Note: the PDK is modified. The flow below ran on IHP SG13G2 with a modified .lib file, in which the cells' delays, pin capacitances and power were randomly rescaled. The results are therefore not those of the original IHP SG13G2. The other PDK files (.lef, .gds, wire RC) are unchanged.

--- src/rtl/if_stage_if.sv ---
// Instruction-memory fetch port between the IF stage and instruction memory.
// The master issues a read address; the slave answers with a one-cycle strobe.
interface if_stage_if #(
  parameter int WORD_SIZE = 16
);
  logic                 i_readM;
  logic [WORD_SIZE-1:0] i_address;
  logic [WORD_SIZE-1:0] i_data;
  logic                 i_inputReady;

  modport master (
    output i_readM,
    output i_address,
    input  i_data,
    input  i_inputReady
  );

  modport slave (
    input  i_readM,
    input  i_address,
    output i_data,
    output i_inputReady
  );
endinterface

--- src/rtl/if_stage.sv ---
// Instruction fetch stage: PC, single outstanding fetch, IF/ID register.
// A word arriving during a stall is parked in a buffer until ID can take it.
module if_stage #(
  parameter int                   WORD_SIZE = 16,
  parameter logic [WORD_SIZE-1:0] RESET_PC  = '0
) (
  input  logic                 clk,
  input  logic                 reset,
  if_stage_if.master           imem,
  input  logic                 stall,
  input  logic                 redirect,
  input  logic [WORD_SIZE-1:0] redirect_pc,
  input  logic                 halt,
  output logic [WORD_SIZE-1:0] if_id_inst,
  output logic [WORD_SIZE-1:0] if_id_pc1,
  output logic                 if_id_valid
);

  typedef enum logic [1:0] {
    S_REQ,
    S_HOLD,
    S_HALT
  } state_e;

  state_e               state_q, state_d;
  logic [WORD_SIZE-1:0] pc_q, pc_d;
  logic [WORD_SIZE-1:0] inst_q, inst_d;
  logic [WORD_SIZE-1:0] pc1_q, pc1_d;
  logic                 valid_q, valid_d;
  logic [WORD_SIZE-1:0] buf_q, buf_d;
  logic [WORD_SIZE-1:0] pc_inc;

  assign pc_inc         = pc_q + 1'b1;
  assign imem.i_address = pc_q;
  assign imem.i_readM   = (state_q == S_REQ) && !reset;
  assign if_id_inst     = inst_q;
  assign if_id_pc1      = pc1_q;
  assign if_id_valid    = valid_q;

  always_comb begin
    state_d = state_q;
    pc_d    = pc_q;
    inst_d  = inst_q;
    pc1_d   = pc1_q;
    valid_d = valid_q;
    buf_d   = buf_q;
    if (halt) begin
      state_d = S_HALT;
      valid_d = 1'b0;
    end else if (state_q == S_HALT) begin
      state_d = S_HALT;
    end else if (redirect) begin
      // Any same-cycle response belongs to the wrong path.
      state_d = S_REQ;
      pc_d    = redirect_pc;
      valid_d = 1'b0;
    end else begin
      unique case (state_q)
        S_REQ: begin
          if (imem.i_inputReady && !stall) begin
            inst_d  = imem.i_data;
            pc1_d   = pc_inc;
            valid_d = 1'b1;
            pc_d    = pc_inc;
          end else if (imem.i_inputReady) begin
            buf_d   = imem.i_data;
            pc_d    = pc_inc;
            state_d = S_HOLD;
          end else if (!stall) begin
            valid_d = 1'b0;
          end
        end
        S_HOLD: begin
          if (!stall) begin
            inst_d  = buf_q;
            pc1_d   = pc_q;
            valid_d = 1'b1;
            state_d = S_REQ;
          end
        end
        default: state_d = state_q;
      endcase
    end
  end

  always_ff @(posedge clk) begin
    if (reset) begin
      state_q <= S_REQ;
      pc_q    <= RESET_PC;
      inst_q  <= '0;
      pc1_q   <= '0;
      valid_q <= 1'b0;
      buf_q   <= '0;
    end else begin
      state_q <= state_d;
      pc_q    <= pc_d;
      inst_q  <= inst_d;
      pc1_q   <= pc1_d;
      valid_q <= valid_d;
      buf_q   <= buf_d;
    end
  end

endmodule

--- src/flat_wrapper.sv ---
// flat-port wrapper written by rule: the top's interface ports become plain ports
module if_stage_flat 
#(
  parameter int                   WORD_SIZE = 16,
  parameter logic [WORD_SIZE-1:0] RESET_PC  = '0
)
  (clk, reset, stall, redirect, redirect_pc, halt, if_id_inst, if_id_pc1, if_id_valid, imem_i_readM, imem_i_address, imem_i_data, imem_i_inputReady);
  if_stage_if #(.WORD_SIZE(WORD_SIZE)) imem_i ();
  input  logic clk;
  input  logic reset;
  input  logic stall;
  input  logic redirect;
  input  logic [WORD_SIZE-1:0] redirect_pc;
  input  logic halt;
  output logic [WORD_SIZE-1:0] if_id_inst;
  output logic [WORD_SIZE-1:0] if_id_pc1;
  output logic if_id_valid;
  output wire logic [$bits(imem_i.i_readM)-1:0] imem_i_readM;
  output wire logic [$bits(imem_i.i_address)-1:0] imem_i_address;
  input wire logic [$bits(imem_i.i_data)-1:0] imem_i_data;
  input wire logic [$bits(imem_i.i_inputReady)-1:0] imem_i_inputReady;
  assign imem_i_readM = imem_i.i_readM;
  assign imem_i_address = imem_i.i_address;
  assign imem_i.i_data = imem_i_data;
  assign imem_i.i_inputReady = imem_i_inputReady;
  if_stage #(.WORD_SIZE(WORD_SIZE), .RESET_PC(RESET_PC)) u_core (.clk(clk), .reset(reset), .imem(imem_i), .stall(stall), .redirect(redirect), .redirect_pc(redirect_pc), .halt(halt), .if_id_inst(if_id_inst), .if_id_pc1(if_id_pc1), .if_id_valid(if_id_valid));
endmodule
--- config.mk ---
export PLATFORM = ihp-sg13g2
export DESIGN_NAME = if_stage_flat
export DESIGN_NICKNAME = d
export VERILOG_FILES = /design/src/rtl/if_stage_if.sv /design/src/rtl/if_stage.sv /design/src/flat_wrapper.sv
export SDC_FILE = /design/constraint.sdc
export NUM_CORES = 1
export LEC_CHECK = 0
export ABC_CLOCK_PERIOD_IN_PS = 1300
export BUFFER_PORTS_ARGS = -buffer_cell sg13g2_buf_4
export CAP_MARGIN = 15
export CORE_MARGIN = 20
export CORE_UTILIZATION = 55
export CTS_CLUSTER_DIAMETER = 40
export DETAILED_ROUTE_END_ITERATION = 7
export LIB_FILES = /design/modified/sg13g2_stdcell_typ_1p20V_25C.lib
export PLACE_DENSITY_LB_ADDON = 0.12
export SLEW_MARGIN = 20
export SYNTH_ARGS = -nofsm -noshare
export SYNTH_HDL_FRONTEND = slang
export SYNTH_SLANG_ARGS = --single-unit
--- constraint.sdc ---
create_clock -name clk -period 1.3 [get_ports clk]
set_input_delay 0 -clock clk [delete_from_list [all_inputs] [get_ports clk]]
set_output_delay 0 -clock clk [all_outputs]
set_load 0.03 [all_outputs]
--- ihp-sg13g2_excerpts/config.mk ---
# Excerpt of ihp-sg13g2/config.mk
# The design's config.mk overrides what is set with ?=.
export DONT_USE_CELLS += \
sg13g2_lgcp_1 \
sg13g2_sighold \
sg13g2_slgcp_1 \
sg13g2_dfrbp_2
export CORE_MARGIN ?= 17.5
export PLACE_DENSITY ?= 0.65
export MIN_ROUTING_LAYER    ?= Metal2
export MAX_ROUTING_LAYER    ?= Metal5
--- ihp-sg13g2_excerpts/tech.lef ---
# Excerpt of ihp-sg13g2/lef/sg13g2_tech.lef
LAYER Metal2
  TYPE ROUTING ;
  DIRECTION VERTICAL ;
  PITCH 0.48 ;
  WIDTH 0.20 ;
END Metal2
LAYER Metal3
  TYPE ROUTING ;
  DIRECTION HORIZONTAL ;
  PITCH 0.42 ;
  WIDTH 0.20 ;
END Metal3
LAYER Metal4
  TYPE ROUTING ;
  DIRECTION VERTICAL ;
  PITCH 0.48 ;
  WIDTH 0.20 ;
END Metal4
LAYER Metal5
  TYPE ROUTING ;
  DIRECTION HORIZONTAL ;
  PITCH 0.42 ;
  WIDTH 0.20 ;
END Metal5
# Excerpt of ihp-sg13g2/lef/sg13g2_stdcell.lef
SITE CoreSite
  CLASS CORE ;
  SIZE 0.48 BY 3.78 ;
END CoreSite
--- ihp-sg13g2_excerpts/setRC.tcl ---
# Excerpt of ihp-sg13g2/setRC.tcl
# kohm/um and pF/um, for estimates until the routed wires are extracted.
set_layer_rc -layer Metal2 -resistance 2.53519E-03 -capacitance 1.69121E-04
set_layer_rc -layer Metal3 -resistance 1.54329E-03 -capacitance 1.82832E-04
set_layer_rc -layer Metal4 -resistance 6.31424E-04 -capacitance 1.66454E-04
set_layer_rc -layer Metal5 -resistance 6.84051E-04 -capacitance 8.57431E-05
set_wire_rc -signal -resistance 2.07259E-03 -capacitance 1.73072E-04
set_wire_rc -clock -resistance 2.48603E-03 -capacitance 1.44812E-04
--- ihp-sg13g2_excerpts/modified/cells.lib ---
/* Modified .lib (not the original IHP SG13G2 values) */
/* An excerpt, not the whole library; the values are the modified ones that the flow read. It holds,
   for a selection of cell families, the type with the most instances after synthesis of the first
   run. It also covers part of the worst setup path after layout of the first run. Some of that
   path's arcs have their delay table, with only the index points near the path's slews and loads.
   Of an arc's conditions, only those that set its delay on the path are kept. The other tables are
   samples, cut to their first index points. Other cells, attributes and tables are omitted. */
/* /design/modified/sg13g2_stdcell_typ_1p20V_25C.lib (modified) */
library (sg13g2_stdcell_typ_1p20V_25C) {
  delay_model : table_lookup;
  capacitive_load_unit (1,pf);
  leakage_power_unit : "1pW";
  time_unit : "1ns";
  voltage_unit : "1V";
  input_threshold_pct_fall : 50;
  input_threshold_pct_rise : 50;
  nom_voltage : 1.2;
  output_threshold_pct_fall : 50;
  output_threshold_pct_rise : 50;
  slew_lower_threshold_pct_fall : 20;
  slew_lower_threshold_pct_rise : 20;
  slew_upper_threshold_pct_fall : 80;
  slew_upper_threshold_pct_rise : 80;
  power_lut_template (POWER_7x7ds1) {
    variable_1 : input_transition_time;
    variable_2 : total_output_net_capacitance;
  }
  lu_table_template (TIMING_DELAY_7x7ds1) {
    variable_1 : input_net_transition;
    variable_2 : total_output_net_capacitance;
  }
  power_lut_template (passive_POWER_7x1ds1) {
    variable_1 : input_transition_time;
  }
  cell (sg13g2_a21oi_1) {
    area : 9.072;
    cell_leakage_power : 62.9624;
    pin (Y) {
      direction : "output";
      function : "!((A1*A2)+B1)";
    }
    pin (A1) {
      direction : "input";
      capacitance : 0.00229058;
    }
    pin (A2) {
      direction : "input";
      capacitance : 0.00231761;
    }
    pin (B1) {
      direction : "input";
      capacitance : 0.0021875;
    }
  }
  cell (sg13g2_a22oi_1) {
    area : 10.8486;
    pin (Y) {
      direction : "output";
      function : "!((A1*A2)+(B1*B2))";
      timing () {
        related_pin : "B1";
        timing_sense : negative_unate;
        timing_type : combinational;
        when : "(A1 * !A2)";
        cell_fall (TIMING_DELAY_7x7ds1) {
          index_1 ("0.0966, 0.174, 0.3294, 0.6408");
          index_2 ("0.001, 0.0234");
          values ( \
            "0.0956586, 0.249569", \
            "0.118702, 0.295993", \
            "0.149871, 0.372064", \
            "0.189899, 0.490493" \
          );
        }
      }
    }
    pin (A1) {
      direction : "input";
      capacitance : 0.00235874;
    }
    pin (A2) {
      direction : "input";
      capacitance : 0.00235272;
    }
    pin (B1) {
      direction : "input";
      capacitance : 0.00230878;
    }
    pin (B2) {
      direction : "input";
      capacitance : 0.0022917;
    }
  }
  cell (sg13g2_and2_1) {
    area : 9.072;
    cell_leakage_power : 115.592;
    pin (X) {
      direction : "output";
      function : "(A*B)";
      timing () {
        related_pin : "A";
        timing_sense : positive_unate;
        timing_type : combinational;
        cell_rise (TIMING_DELAY_7x7ds1) {
          index_1 ("0.0186, 0.0966");
          index_2 ("0.001, 0.0234");
          values ( \
            "0.053701, 0.109416", \
            "0.0797746, 0.136278" \
          );
        }
      }
    }
    pin (A) {
      direction : "input";
      capacitance : 0.00223745;
    }
    pin (B) {
      direction : "input";
      capacitance : 0.00223179;
    }
  }
  cell (sg13g2_buf_1) {
    area : 7.2576;
    cell_leakage_power : 98.1821;
    pin (X) {
      direction : "output";
      function : "A";
    }
    pin (A) {
      direction : "input";
      capacitance : 0.00165227;
    }
  }
  cell (sg13g2_buf_2) {
    area : 9.072;
    pin (X) {
      direction : "output";
      function : "A";
      timing () {
        related_pin : "A";
        timing_sense : positive_unate;
        timing_type : combinational;
        cell_fall (TIMING_DELAY_7x7ds1) {
          index_1 ("0.174, 0.3294");
          index_2 ("0.001, 0.0468");
          values ( \
            "0.162384, 0.249115", \
            "0.207478, 0.300585" \
          );
        }
      }
    }
    pin (A) {
      direction : "input";
      capacitance : 0.00191206;
    }
  }
  cell (sg13g2_dfrbpq_1) {
    area : 48.9888;
    cell_leakage_power : 301.204;
    pin (Q) {
      direction : "output";
      function : "IQ";
      timing () {
        related_pin : "CLK";
        timing_sense : non_unate;
        timing_type : rising_edge;
        cell_rise (TIMING_DELAY_7x7ds1) {
          index_1 ("0.0186, 0.0966");
          index_2 ("0.0234, 0.039");
          values ( \
            "0.17946, 0.214546", \
            "0.210359, 0.245539" \
          );
        }
      }
    }
    pin (CLK) {
      direction : "input";
      capacitance : 0.00249271;
      internal_power () {
        rise_power (passive_POWER_7x1ds1) {
          index_1 ("0.0186, 0.0966, 0.174");
          values ( \
            "0.0058548, 0.00565007, 0.00566406" \
          );
        }
      }
    }
    pin (D) {
      direction : "input";
      capacitance : 0.00127766;
    }
    pin (RESET_B) {
      direction : "input";
      capacitance : 0.00457799;
    }
    ff (IQ,IQN) {
      clear : "RESET_B'";
      clocked_on : "CLK";
      next_state : "D";
    }
  }
  cell (sg13g2_inv_1) {
    area : 5.4432;
    cell_leakage_power : 46.6224;
    pin (Y) {
      direction : "output";
      function : "!(A)";
      timing () {
        related_pin : "A";
        timing_sense : negative_unate;
        timing_type : combinational;
        cell_rise (TIMING_DELAY_7x7ds1) {
          index_1 ("0.0186, 0.0966");
          index_2 ("0.001, 0.0234, 0.039");
          values ( \
            "0.0176856, 0.0730113, 0.110198", \
            "0.0342567, 0.109546, 0.148214" \
          );
        }
      }
    }
    pin (A) {
      direction : "input";
      capacitance : 0.00189252;
    }
  }
  cell (sg13g2_mux2_1) {
    area : 18.144;
    cell_leakage_power : 270.973;
    pin (X) {
      direction : "output";
      function : "(!S*A0)+(S*A1)";
      timing () {
        related_pin : "A0";
        timing_sense : positive_unate;
        timing_type : combinational;
        cell_rise (TIMING_DELAY_7x7ds1) {
          index_1 ("0.0186, 0.0966");
          index_2 ("0.001, 0.0234, 0.039");
          values ( \
            "0.10809, 0.204709, 0.265441", \
            "0.156678, 0.253753, 0.314617" \
          );
        }
      }
    }
    pin (A0) {
      direction : "input";
      capacitance : 0.00186297;
    }
    pin (A1) {
      direction : "input";
      capacitance : 0.00193269;
    }
    pin (S) {
      direction : "input";
      capacitance : 0.00338371;
    }
  }
  cell (sg13g2_nand2_1) {
    area : 7.2576;
    cell_leakage_power : 51.1847;
    pin (Y) {
      direction : "output";
      function : "!(A*B)";
      internal_power () {
        related_pin : "B";
        rise_power (POWER_7x7ds1) {
          index_1 ("0.0186, 0.0966, 0.174");
          index_2 ("0.001, 0.0234, 0.039");
          values ( \
            "0.00164961, 0.00177438, 0.00175351", \
            "0.0015206, 0.00165926, 0.00166365", \
            "0.00161898, 0.00160711, 0.00163849" \
          );
        }
      }
    }
    pin (A) {
      direction : "input";
      capacitance : 0.00207787;
    }
    pin (B) {
      direction : "input";
      capacitance : 0.00214425;
    }
  }
  cell (sg13g2_nand4_1) {
    area : 10.8864;
    pin (Y) {
      direction : "output";
      function : "!(A*B*C*D)";
      timing () {
        related_pin : "B";
        timing_sense : negative_unate;
        timing_type : combinational;
        cell_fall (TIMING_DELAY_7x7ds1) {
          index_1 ("0.0186, 0.0966");
          index_2 ("0.001, 0.0234");
          values ( \
            "0.0626764, 0.219294", \
            "0.085452, 0.247478" \
          );
        }
      }
    }
    pin (A) {
      direction : "input";
      capacitance : 0.00206714;
    }
    pin (B) {
      direction : "input";
      capacitance : 0.00216744;
    }
    pin (C) {
      direction : "input";
      capacitance : 0.00218093;
    }
    pin (D) {
      direction : "input";
      capacitance : 0.00215952;
    }
  }
  cell (sg13g2_nor2_1) {
    area : 7.2576;
    cell_leakage_power : 76.2896;
    pin (Y) {
      direction : "output";
      function : "!(A+B)";
    }
    pin (A) {
      direction : "input";
      capacitance : 0.00240214;
    }
    pin (B) {
      direction : "input";
      capacitance : 0.00230606;
    }
  }
  cell (sg13g2_nor3_2) {
    area : 16.3296;
    pin (Y) {
      direction : "output";
      function : "!(A+B+C)";
      timing () {
        related_pin : "A";
        timing_sense : negative_unate;
        timing_type : combinational;
        cell_rise (TIMING_DELAY_7x7ds1) {
          index_1 ("0.0186, 0.0966");
          index_2 ("0.001, 0.0468");
          values ( \
            "0.0705186, 0.277258", \
            "0.0958393, 0.30489" \
          );
        }
      }
    }
    pin (A) {
      direction : "input";
      capacitance : 0.00455016;
    }
    pin (B) {
      direction : "input";
      capacitance : 0.00454392;
    }
    pin (C) {
      direction : "input";
      capacitance : 0.00440176;
    }
  }
  cell (sg13g2_o21ai_1) {
    area : 9.072;
    cell_leakage_power : 74.7176;
    pin (Y) {
      direction : "output";
      function : "!((A1+A2)*B1)";
      timing () {
        related_pin : "B1";
        timing_sense : negative_unate;
        timing_type : combinational;
        when : "(!A1 * A2)";
        cell_rise (TIMING_DELAY_7x7ds1) {
          index_1 ("0.0186, 0.0966");
          index_2 ("0.001, 0.0234");
          values ( \
            "0.0361716, 0.143331", \
            "0.068989, 0.203213" \
          );
        }
      }
      internal_power () {
        related_pin : "B1";
        rise_power (POWER_7x7ds1) {
          index_1 ("0.0186, 0.0966");
          index_2 ("0.001, 0.0234");
          values ( \
            "0.00127734, 0.0016647", \
            "0.00116167, 0.00148667" \
          );
        }
      }
    }
    pin (A1) {
      direction : "input";
      capacitance : 0.00232637;
    }
    pin (A2) {
      direction : "input";
      capacitance : 0.00230501;
    }
    pin (B1) {
      direction : "input";
      capacitance : 0.00221464;
    }
  }
  cell (sg13g2_or3_1) {
    area : 12.7008;
    cell_leakage_power : 70.7153;
    pin (X) {
      direction : "output";
      function : "(A+B+C)";
      timing () {
        related_pin : "A";
        timing_sense : positive_unate;
        timing_type : combinational;
        cell_rise (TIMING_DELAY_7x7ds1) {
          index_1 ("0.0186, 0.0966");
          index_2 ("0.001, 0.0234, 0.039");
          values ( \
            "0.0542274, 0.111045, 0.147762", \
            "0.0885713, 0.145721, 0.182403" \
          );
        }
      }
    }
    pin (A) {
      direction : "input";
      capacitance : 0.0022051;
    }
    pin (B) {
      direction : "input";
      capacitance : 0.00214849;
    }
    pin (C) {
      direction : "input";
      capacitance : 0.00204262;
    }
  }
  cell (sg13g2_tiehi) {
    area : 7.2576;
    cell_leakage_power : 63.292;
    pin (L_HI) {
      direction : "output";
      function : "1";
    }
  }
  cell (sg13g2_xnor2_1) {
    area : 14.5152;
    cell_leakage_power : 208.401;
    pin (Y) {
      direction : "output";
      function : "!(A^B)";
      timing () {
        related_pin : "A";
        timing_sense : non_unate;
        timing_type : combinational;
        cell_rise (TIMING_DELAY_7x7ds1) {
          index_1 ("0.0186, 0.0966, 0.174");
          index_2 ("0.001, 0.0234");
          values ( \
            "0.069627, 0.238611", \
            "0.10488, 0.279786", \
            "0.12678, 0.31535" \
          );
        }
      }
    }
    pin (A) {
      direction : "input";
      capacitance : 0.00556557;
    }
    pin (B) {
      direction : "input";
      capacitance : 0.00503743;
    }
  }
}
(results with the modified .lib)
Cells and area after synthesis of the first run, for the excerpt's cell types --
Cells by type:
- nand2_1 | number 83, total area 602.4 µm²
- dfrbpq_1 | number 67, total area 3282.2 µm²
- o21ai_1 | number 43, total area 390.1 µm²
- nor2_1 | number 43, total area 312.1 µm²
- a21oi_1 | number 39, total area 353.8 µm²
- buf_1 | number 26, total area 188.7 µm²
- buf_2 | number 14, total area 127.0 µm²
- a22oi_1 | number 9, total area 97.6 µm²
- inv_1 | number 9, total area 49.0 µm²
- xnor2_1 | number 8, total area 116.1 µm²
- nand4_1 | number 8, total area 87.1 µm²
- or3_1 | number 4, total area 50.8 µm²
- and2_1 | number 4, total area 36.3 µm²
- mux2_1 | number 1, total area 18.1 µm²
- tiehi | number 1, total area 7.3 µm²
- types not in the excerpt (17) | number 91, total area 994.3 µm²
- all cells | number 450, total area 6712.9 µm²

Slew, load and delay along the final worst setup path of the first run --
Extracted parasitics: loads include the wires, and delays are computed at the effective capacitance, not at the whole load.
Start of the path: path type register to register, clock arrival at the launching flip-flop 0.4066 ns
Arcs:
- dfrbpq_1 | arc CLK to Q, edges rise to rise, input wire delay 0.0000 ns, input slew 0.0441 ns, fanout 5, output load 0.0242 pF, cell delay 0.1911 ns, output arrival 0.5977 ns
- nand4_1 | arc B to Y, edges rise to fall, input wire delay 0.0004 ns, input slew 0.0844 ns, fanout 5, output load 0.0176 pF, cell delay 0.2010 ns, output arrival 0.7990 ns
- buf_2 | arc A to X, edges fall to fall, input wire delay 0.0002 ns, input slew 0.1946 ns, fanout 2, output load 0.0103 pF, cell delay 0.1861 ns, output arrival 0.9853 ns
- nor3_2 | arc A to Y, edges fall to rise, input wire delay 0.0001 ns, input slew 0.0467 ns, fanout 4, output load 0.0205 pF, cell delay 0.1678 ns, output arrival 1.1533 ns
- a22oi_1 | arc B1 to Y, edges rise to fall, input wire delay 0.0002 ns, input slew 0.1760 ns, fanout 1, output load 0.0056 pF, cell delay 0.1558 ns, output arrival 1.3093 ns
- a21o_1 | arc A2 to X, edges fall to fall, input wire delay 0.0001 ns, input slew 0.1222 ns, fanout 1, output load 0.0036 pF, cell delay 0.2153 ns, output arrival 1.5246 ns
- o21ai_1 | arc B1 to Y, edges fall to rise, input wire delay 0.0000 ns, input slew 0.0436 ns, fanout 1, output load 0.0052 pF, cell delay 0.0685 ns, output arrival 1.5932 ns
At the end point: arrival 1.5932 ns, data required time 1.5895 ns, setup slack -0.0038 ns

(results with the modified .lib)
==> results of run 1 <==
cells in the mapped netlist (all sizes together) (5+ instances only):
library cell,count
xor2,7
buf,43
dfrbpq,67
a221oi,5
nor2,44
nor2b,6
nand4,8
nand2,83
nand2b,9
inv,9
o21ai,43
a21o,8
xnor2,8
a22oi,9
a21oi,39
nor4,6
nand3,29
nor3,9
area by class of cell:
cell class	instances	area, sq um	share of cell area
Inverter	9	50.80	0.005141
Multi-Input combinational cell	330	3037	0.3074
Clock buffer	30	580.6	0.05876
Sequential cell	67	3286	0.3325
Timing Repair Buffer	193	2440	0.2470
Tie cell	67	486.3	0.04921
power by group through the flow:
| stage | registers [W] | clock network (W) | logic (W) |
|---|---|---|---|
| after floorplan | 0.00161 | 0 | 0.000159 |
| after global placement | 0.00156 | 0 | 0.000361 |
| after detailed placement | 0.00156 | 0 | 0.000370 |
| after CTS | 0.00154 | 0.00153 | 0.000424 |
| after global routing | 0.00155 | 0.00161 | 0.000491 |
| final | 0.00154 | 0.00150 | 0.000449 |
worst max-delay path, stage by stage (launching register included):
cell and delay, ns:
dfrbpq_1 0.19, nand4_1 0.20, buf_2 0.19, nor3_2 0.17, a22oi_1 0.16, a21o_1 0.22
o21ai_1 0.07
registers in the layout (all words and copies together) (netlist names):
register               flops
u_core.buf_q              16
u_core.if_id_inst         16
u_core.if_id_pc1          16
u_core.if_id_valid         1
u_core.imem.i_address     16
u_core.state_q             2
metrics by stage:
| step | power, W | TNS, ns | cell area [sq um] |
|---|---|---|---|
| floorplan | 0.001764 | 0 | 7192 |
| global placement | 0.001922 | -0.04904 | 8542 |
| detailed placement | 0.001933 | -0.2672 | 8542 |
| CTS | 0.003493 | 0 | 9700 |
| global route | 0.003653 | -0.6307 | 9881 |
| finish | 0.003497 | -0.003761 | 9881 |
logic make-up (layout without fill, tap and decap cells):
logic type | Yosys count | count (layout)
simple gates | 210 | 210
compound gates | 104 | 104
flops | 67 | 67
buf+inv | 52 | 232
xor+xnor | 15 | 15
other cells | 1 | 67
mux | 1 | 1
final timing paths:
kind,to,slack [ns],depth (start not counted)
setup / recovery,u_core.imem.i_address[12],-0.004,6
setup reg to reg,u_core.imem.i_address[12],-0.004,6
hold / removal,u_core.imem.i_address[3],0.02,4
hold reg to reg,u_core.buf_q[4],0.28,2
per-layer routing:
| layer | part of all wire | wire length, um |
|---|---|---|
| Metal2 | 0.53 | 8663 |
| Metal3 | 0.42 | 6777 |
| Metal4 | 0.050 | 821 |
| Metal5 | 0 | 0 |
what timing repair did:
item,CTS,global route
endpoints found under the hold margin,51,0
hold buffers,33,0
setup endpoints to repair,20,42
pin swaps,1,8
setup buffers,4,8
resized for setup,3,23
==> out/metrics.yaml, run 1 <==
clocking:
  cts_htree_levels: 4
  clk_pin_slew_ns: 0.04
  cts_buffer_depth: 2
  root_buffer: "buf_4"
  cts_buffers: 17
  cts_tree: "done"
  clkLatencyLatePin_ns: 0.41
  cts_num_sinks: 67
sta:
  relSlewSlack: 0.9047
  finalHoldViolations: 0
  hold_ws_ns: 0.01827
  timing.final.ws_setup_ns: -0.003761
  min_period_ns: 1.304
  rsz0062_at_grt: "yes"
  fmax_mhz: 767.0
  drv_fanout: 1
  skew_ns: 0.002215
  slew_viol_final: 0
  tightest_slew_ns: 0.2389
  finalSetupViolations: 1
  fin_crit_sh: 1.003
yosys:
  synth-simple-area-share: 0.2614
  syn_inst: 450
  synthXorXnorAreaFrac: 0.03243
  syn_area_sq_um: 6713
  ys_warn_count: 1
  synth_area_leaders: "dfrbpq_1 49%, nand2_1 9.0%, o21ai_1 5.8%, a21oi_1 5.3%, nor2_1 4.6%"
  synth_seq_cells: 67
  ys_seq_area_frac: 0.4889
  synth-compound-area-share: 0.1513
  synth_comb_area_leader: "simple AND/OR/NAND/NOR gates"
  synth.largest_area_cell: "dfrbpq_1"
  synthMuxAreaShare: 0.002703
  synth_flop_cell: "dfrbpq_1"
  syn_area_per_cell_sq_um: 14.92
  ys_types: 32
  yosysTopAreaCellShare: 0.4889
placement:
  routabilityCongestion: 0.5086
  port-buffer-count: 87
  dp_cells: 621
  dp_slack_ns: -0.04130
  dp_hpwl_mm: 11.73
routing:
  vias: 3877
  remaining_drc_errors: 0
  vias_per_cell: 5.570
  dr.first_iter.drc_count: 251
  firstDrtPassIters: 4
  routedWlPerCell_um: 23.36
  ant_nets: 0
  drt-total-wl_mm: 16.26
power_and_ir_drop:
  switching_share: 0.2289
  p_comb_frac: 0.128
  seqPwrFrac: 0.442
  p_sw_w: 0.0008005
  p_per_area_nw_per_um2: 353.9
  irDropWorstVdd_mv: 4.991
  p_clk_frac: 0.430
  internal-power_w: 0.002697
  p_leak_nw: 163.2
cells_and_area:
  layout_commonest_cell: "buf_4"
  antenna_cells: 0
  syn2layout_area_growth_pct: 47.19
  fillers: 448
  layout.nets: 723
  final_util: 0.8493
  drive_above_1_share: 0.2112
  fin_cells: 696
  mostFrequentLayoutCells: "101 x buf_4, 82 x nand2_1, 67 x tiehi"
die:
  die-width_um: 150.5
  num_io_pins: 88
  rows: 28
  tap_cells: 0
  dieArea_sq_um: 22640
  core_region_area_sq_um: 11630
  die_h_um: 150.5
  start_util: 0.5770
global_route:
  grt_pass1_wl_mm: 25.00
  top_usage_layer: "Metal2"
  grt_use_metal2: 0.2583
  use_metal4: 0.002070
  global_route.usage.metal3: 0.1458
  grt_max_degree: 17
  grt_overflow: 0
  grt_antenna_before_repair: 0
  grtUsageTotal: 0.09814
  grt_pass1_vias: 3821
min_path:
  min_path_type: "input port to register"
  hp-start: "redirect_pc[3]"
setup_path:
  startpoint_type: "register"
  crit_start: "u_core.imem.i_address[7]"
  cp_data_arrival_time_ns: 1.59
  critical_path_class: "register to register"
  crit_fanout: 5
  endpoint_kind: "register"
  worstPathRequired_ns: 1.59
  r2r-start: "u_core.imem.i_address[7]"
status:
  failed_checks: "fanout limit, setup timing"
  status: "finished, violations left"
flow_run:
  drv_cap: 0
Note: power is estimated with default switching activity, not from simulation.
==> inputs of run 2 (changes only) <==
Settings changed: CORE_ASPECT_RATIO from default to 1.2.
(results with the modified .lib)
==> run 2 against run 1 <==
  * The run ends with fanout limit unresolved
  * Combinational power shrank 3%
  * Count of clock-buffer cells in the layout is the same
  * Clock power is essentially flat
  * Cell area grew 0.29%
  * Critical path type unchanged
  * Critical endpoint is now u_core.imem.i_address[5]
  * Largest power group unchanged
==> out/metrics.yaml, run 2 (synthesis results as in run 1) <==
sta:
  drv_fanout: 1  # unchanged
  slew_viol_final: 0  # unchanged
  finalSetupViolations: 0  # -1
  min_period_ns: 1.260  # -0.04329 ns
  hold_ws_ns: 0.02387  # +0.005601 ns
  relSlewSlack: 0.9103  # +0.005591
  skew_ns: 0.01091  # +0.008694 ns
  fmax_mhz: 793.4  # +3.4%
  timing.final.ws_setup_ns: 0.03952  # +0.04329 ns
  tightest_slew_ns: 0.2249  # -0.01402 ns
  fin_crit_sh: 0.9696  # -0.03330
  finalHoldViolations: 0  # unchanged
setup_path:
  startpoint_type: "register"
  path_common_cell: "buf_2"
  crit_fanout: 8  # +3
  crit_chain: "inv_1 -> a221oi_1 -> buf_2 -> buf_2 -> o21ai_1 -> a22oi_1 -> nor2_1"
  crit_buf_inv: 3  # +2
  critPathMaxStageDelay_ns: 0.25  # +0.03 ns
  cp_top_family: "compound AO/OA/AOI/OAI gates"
  critical_path_class: "register to register"
  endpoint_kind: "register"
  worstPathRequired_ns: 1.61  # +0.02 ns
  cp_data_arrival_time_ns: 1.57  # -0.02 ns
  crit_slowest_cell: "a221oi_1"
routing:
  ant_nets: 0  # unchanged
  drt-total-wl_mm: 16.06  # -1.3%
  firstDrtPassIters: 4  # unchanged
  vias_per_cell: 5.678  # +1.9%
  vias: 3986  # +2.8%
  remaining_drc_errors: 0  # unchanged
  dr.first_iter.drc_count: 323  # +29%
  routedWlPerCell_um: 22.87  # -2.1%
die:
  rows: 31  # +11%
  tap_cells: 0  # unchanged
  die-width_um: 140.9  # -6.4%
  start_util: 0.5711  # -0.005967
  num_io_pins: 88  # unchanged
  core_region_area_sq_um: 11760  # +1.0%
  dieArea_sq_um: 22680  # +0.16%
  die_h_um: 161.0  # +7.0%
clocking:
  cts_tree: "done"
  root_buffer: "buf_4"
  clkLatencyLatePin_ns: 0.41  # about the same
  cts_buffers: 17  # unchanged
  cts_buffer_depth: 2  # unchanged
  cts_htree_levels: 4  # unchanged
  clk_pin_slew_ns: 0.05  # about the same
  cts_num_sinks: 67  # unchanged
power_and_ir_drop:
  seqPwrFrac: 0.442  # about the same
  irDropWorstVdd_mv: 5.814  # +17%
  power.total_w: 0.003504  # +0.19%
  p_per_area_nw_per_um2: 353.6  # -0.10%
  p_clk_frac: 0.434  # +0.004
  p_comb_frac: 0.124  # -0.004
  switching_share: 0.2320  # +0.003149
  p_leak_nw: 173.3  # +6.2%
  internal-power_w: 0.002691  # -0.22%
  p_sw_w: 0.0008131  # +1.6%
min_path:
  min_path_type: "input port to register"
cells_and_area:
  fillers: 443  # -1.1%
  layout_commonest_cell: "buf_4"
  antenna_cells: 0  # unchanged
  mostFrequentLayoutCells: "101 x buf_4, 83 x nand2_1, 67 x dfrbpq_1, 67 x tiehi, 54 x buf_1"
  drive_above_1_share: 0.2051  # -0.006079
  layout.nets: 729  # +0.83%
  syn2layout_area_growth_pct: 47.62
global_route:
  grtUsageTotal: 0.09715  # -0.0009827
  grt_pass1_vias: 3734  # -2.3%
  grt_pass1_wl_mm: 24.81  # -0.75%
  grt_max_degree: 17  # unchanged
  grt_overflow: 0  # unchanged
  grt_antenna_before_repair: 0  # unchanged
status:
  failed_checks: "fanout limit"
  status: "finished, violations left"
placement:
  dp_hpwl_mm: 11.42  # -2.6%
  routabilityCongestion: 0.5142  # +1.1%
  port-buffer-count: 87  # unchanged
  dp_slack_ns: -0.04443  # -0.003132 ns
flow_run:
  drv_cap: 0  # unchanged
[run 2: layer usage]
metal | routed length [um] | track usage | up-vias | share of wire
Metal5 | 13 | 0 | - | 0.00081
Metal4 | 1137 | 0.003697 | 2 | 0.071
Metal3 | 5999 | 0.1258 | 181 | 0.37
Metal2 | 8908 | 0.2785 | 1787 | 0.55
Metal1 | - | - | 2016 | -
[run 2: metrics by stage]
step                      instance area (sq um)  instances  TNS, ns  utilization
after global placement                     8555        623        0       0.7277
after floorplan                            7192        516        0            -
after global routing                       9910        702  -0.1138       0.8430
after CTS                                  9758        690        0       0.8301
after detailed placement                   8555        623  -0.1973       0.7277
final                                      9910        702        0       0.8430
[run 2: worst paths after layout]
kind,from,endpoint,slack (ns),cells past startpoint
max,u_core.state_q[0],u_core.imem.i_address[5],0.04,7
min,redirect_pc[8],u_core.imem.i_address[8],0.02,4
max reg2reg,u_core.state_q[0],u_core.imem.i_address[5],0.04,7
min reg2reg,u_core.if_id_pc1[1],u_core.if_id_pc1[1],0.27,2
[run 2: final cells by class]
class	instances	area (sq um)	area share
Sequential cell	67	3282	0.3312
Multi-Input combinational cell	330	3034	0.3061
Timing Repair Buffer	199	2478	0.2501
Clock buffer	30	580.6	0.05859
Tie cell	67	486.3	0.04907
Inverter	9	48.99	0.004943
[run 2: repair_timing]
action	in CTS	in global routing
endpoints found under the setup margin	16	38
hold buffers	36	1
pin swaps	0	5
resized for setup	7	13
hold endpoints to repair	48	1
gates cloned	0	0
setup buffers	1	12
[run 2: tightest hold or removal path, delay by kind of cell]
kind,cells,cell delay [ns]
and+or+nand+nor,1,0.05
buffers and inverters,1,0.08
AOI/OAI and AO/OA,2,0.29
[run 2: power by group through the flow]
stage                     combinational [W]  sequential (W)  clock (W)
after floorplan                    0.000159         0.00161          0
after global placement             0.000351         0.00156          0
after detailed placement           0.000361         0.00157          0
after CTS                          0.000417         0.00155    0.00155
after global routing               0.000478         0.00155    0.00165
final                              0.000434         0.00155    0.00152
==> inputs of run 3 (changes only) <==
Settings changed: CORE_MARGIN 20 to 24.
(results with the modified .lib)
==> run 3 against run 2 <==
  * The run ends with fanout limit, setup timing unresolved
  * Count of clock-buffer cells in the layout did not move
  * Sequential share of layout area decreased by 0.097 points
  * Global-route usage decreased by 0.69 points
  * Die area increased by 11%
  * Critical path type is now input port to register
==> out/metrics.yaml, run 3 (synthesis results as in run 1) <==
status:
  status: "finished, violations left"
  failed_checks: "fanout limit, setup timing"
power_and_ir_drop:
  seqPwrFrac: 0.441  # about the same
  p_sw_w: 0.0008123  # about the same
  internal-power_w: 0.002695  # +0.15%
  irDropWorstVdd_mv: 3.320  # -43%
  p_clk_frac: 0.434  # about the same
  p_leak_nw: 170.7  # -1.5%
  p_per_area_nw_per_um2: 352.7  # -0.25%
  switching_share: 0.2316  # -0.0004345
  p_comb_frac: 0.126  # +0.002
  power.total_w: 0.003507  # about the same
die:
  num_io_pins: 88  # unchanged
  start_util: 0.5684  # -0.002719
  die_h_um: 169.0  # +5.0%
  core_region_area_sq_um: 11810  # +0.48%
  rows: 31  # unchanged
  tap_cells: 0  # unchanged
  die-width_um: 148.9  # +5.7%
  dieArea_sq_um: 25160  # +11%
clocking:
  clkLatencyLatePin_ns: 0.41  # about the same
  cts_tree: "done"
  cts_num_sinks: 67  # unchanged
  cts_htree_levels: 4  # unchanged
  cts_buffer_depth: 2  # unchanged
  cts_buffers: 17  # unchanged
  clk_pin_slew_ns: 0.04  # about the same
  root_buffer: "buf_4"
routing:
  wl_metal2_mm: 9.324  # +4.7%
  ant_nets: 0  # unchanged
  route.metal3.wl_mm: 6.157  # +2.6%
  top_layer_used: "Metal5"
  vias: 3954  # -0.80%
  remaining_drc_errors: 0  # unchanged
  route.metal4.wl_um: 916  # -19%
  drt-total-wl_mm: 16.44  # +2.4%
  vias_per_cell: 5.609  # -1.2%
  routedWlPerCell_um: 23.31  # +1.9%
  firstDrtPassIters: 4  # unchanged
  dr.first_iter.drc_count: 291  # -9.9%
cells_and_area:
  multi_input_area_sq_um: 3052  # +0.60%
  syn2layout_area_growth_pct: 48.14
  seq_area_sq_um: 3284  # about the same
  mostFrequentLayoutCells: "101 x buf_4, 83 x nand2_1, 67 x tiehi"
  layout.nets: 732  # +0.41%
  antenna_cells: 0  # unchanged
  drive_above_1_share: 0.1972  # -0.007965
  layout_commonest_cell: "buf_4"
  fin_cells: 705  # +0.43%
  fillers: 454  # +2.5%
  design_area_sq_um: 9945  # +0.35%
flow_run:
  drv_cap: 0  # unchanged
sta:
  timing.final.ws_setup_ns: -0.03265  # -0.07217 ns
  drv_fanout: 1  # unchanged
  slew_viol_final: 0  # unchanged
  skew_ns: 0.003825  # -0.007084 ns
  finalHoldViolations: 0  # unchanged
  finalSetupViolations: 4  # +4
  relSlewSlack: 0.8934  # -0.01693
  fin_crit_sh: 1.025  # +0.05552
  min_period_ns: 1.333  # +0.07217 ns
  rsz0062_at_grt: "yes"
  fmax_mhz: 750.4  # -5.4%
  tightest_slew_ns: 0.2673  # +0.04245 ns
setup_path:
  worstPathRequired_ns: 1.60  # about the same
  cp_data_arrival_time_ns: 1.63  # +0.06 ns
  crit_chain: "buf_4 -> dlygate4sd3_1 -> inv_1 -> a221oi_1 -> buf_2 -> buf_1 -> o21ai_1 -> a21o_1 -> o21ai_1"
  critical_path_class: "input port to register"
  path_common_cell: "o21ai_1"
  critPathMaxStageDelay_ns: 0.53  # +0.28 ns
  endpoint_kind: "register"
  startpoint_type: "input port"
  crit_fanout: 6  # -2
  crit_slowest_cell: "dlygate4sd3_1"
  crit_buf_inv: 5  # +2
  cp_top_family: "buffers and inverters"
global_route:
  grt_antenna_before_repair: 0  # unchanged
  grtUsageTotal: 0.09026  # -0.006888
  grt_pass1_vias: 3942  # +5.6%
  grt_pass1_wl_mm: 25.52  # +2.8%
  grt_overflow: 0  # unchanged
  grt_max_degree: 17  # unchanged
placement:
  routabilityCongestion: 0.5297  # +3.0%
  dp_cells: 619  # -0.64%
  placed_area_sq_um: 8520  # -0.40%
  dp_hpwl_mm: 11.66  # +2.0%
  port-buffer-count: 87  # unchanged
min_path:
  min_path_type: "input port to register"
run 3: changes by cell type in the layout (fill, tap and decap cells not counted), sizes merged:
| cell | before | now |
|---|---|---|
| buf | 192 | 196 |
| dlygate4sd3 | 37 | 36 |
run 3: metal layers:
metal | track usage | up-vias
Metal1 | - | 2010
Metal2 | 0.2535 | 1790
Metal3 | 0.1195 | 149
Metal4 | 0.003462 | 5
Metal5 | 0 | -
run 3: final cells by class:
cell class / instances / area share
Inverter: 9 / 0.004926
Clock buffer: 30 / 0.05838
Timing Repair Buffer: 202 / 0.2507
Tie cell: 67 / 0.04890
Sequential cell: 67 / 0.3302
Multi-Input combinational cell: 330 / 0.3069
run 3: repair_timing:
item | CTS | global route
endpoints found under the setup margin | 9 | 52
pin swaps | 2 | 11
endpoints found under the hold margin | 53 | 0
hold buffers | 36 | 0
gates resized for setup | 4 | 17
setup buffers | 9 | 12
run 3: stage by stage:
stage / TNS [ns] / utilization / hold slack [ns] / setup WS, ns
after floorplan: 0 / - / 0.1010 / 0.07061
after global placement: 0 / 0.7214 / 0.2026 / 0.03245
after detailed placement: -0.1155 / 0.7214 / 0.2056 / -0.04432
after CTS: 0 / 0.8270 / 0.005436 / 0.001268
after global routing: -0.9389 / 0.8419 / 0.005100 / -0.1444
final: -0.1142 / 0.8419 / 0.02001 / -0.03265
run 3: path summary, 6_finish.rpt:
path	from	endpoint	slack (ns)	cells after the start
setup / recovery	redirect	u_core.imem.i_address[12]	-0.03	9
hold / removal	redirect_pc[3]	u_core.imem.i_address[3]	0.02	4
setup reg to reg	u_core.imem.i_address[0]	u_core.imem.i_address[11]	-0.02	7
hold reg to reg	u_core.buf_q[14]	u_core.buf_q[14]	0.27	2
run 3: power groups by stage:
stage / combinational [W] / sequential (W) / clock (W)
global placement: 0.000354 / 0.00156 / 0
finish: 0.000440 / 0.00155 / 0.00152
CTS: 0.000423 / 0.00154 / 0.00156
global route: 0.000485 / 0.00155 / 0.00165
detailed placement: 0.000363 / 0.00156 / 0
floorplan: 0.000159 / 0.00161 / 0
run 3: tightest hold or removal path, cell delays in order:
cell and delay [ns]:
buf_4 0.07, a21o_1 0.17, a22oi_1 0.12, nor2_1 0.04
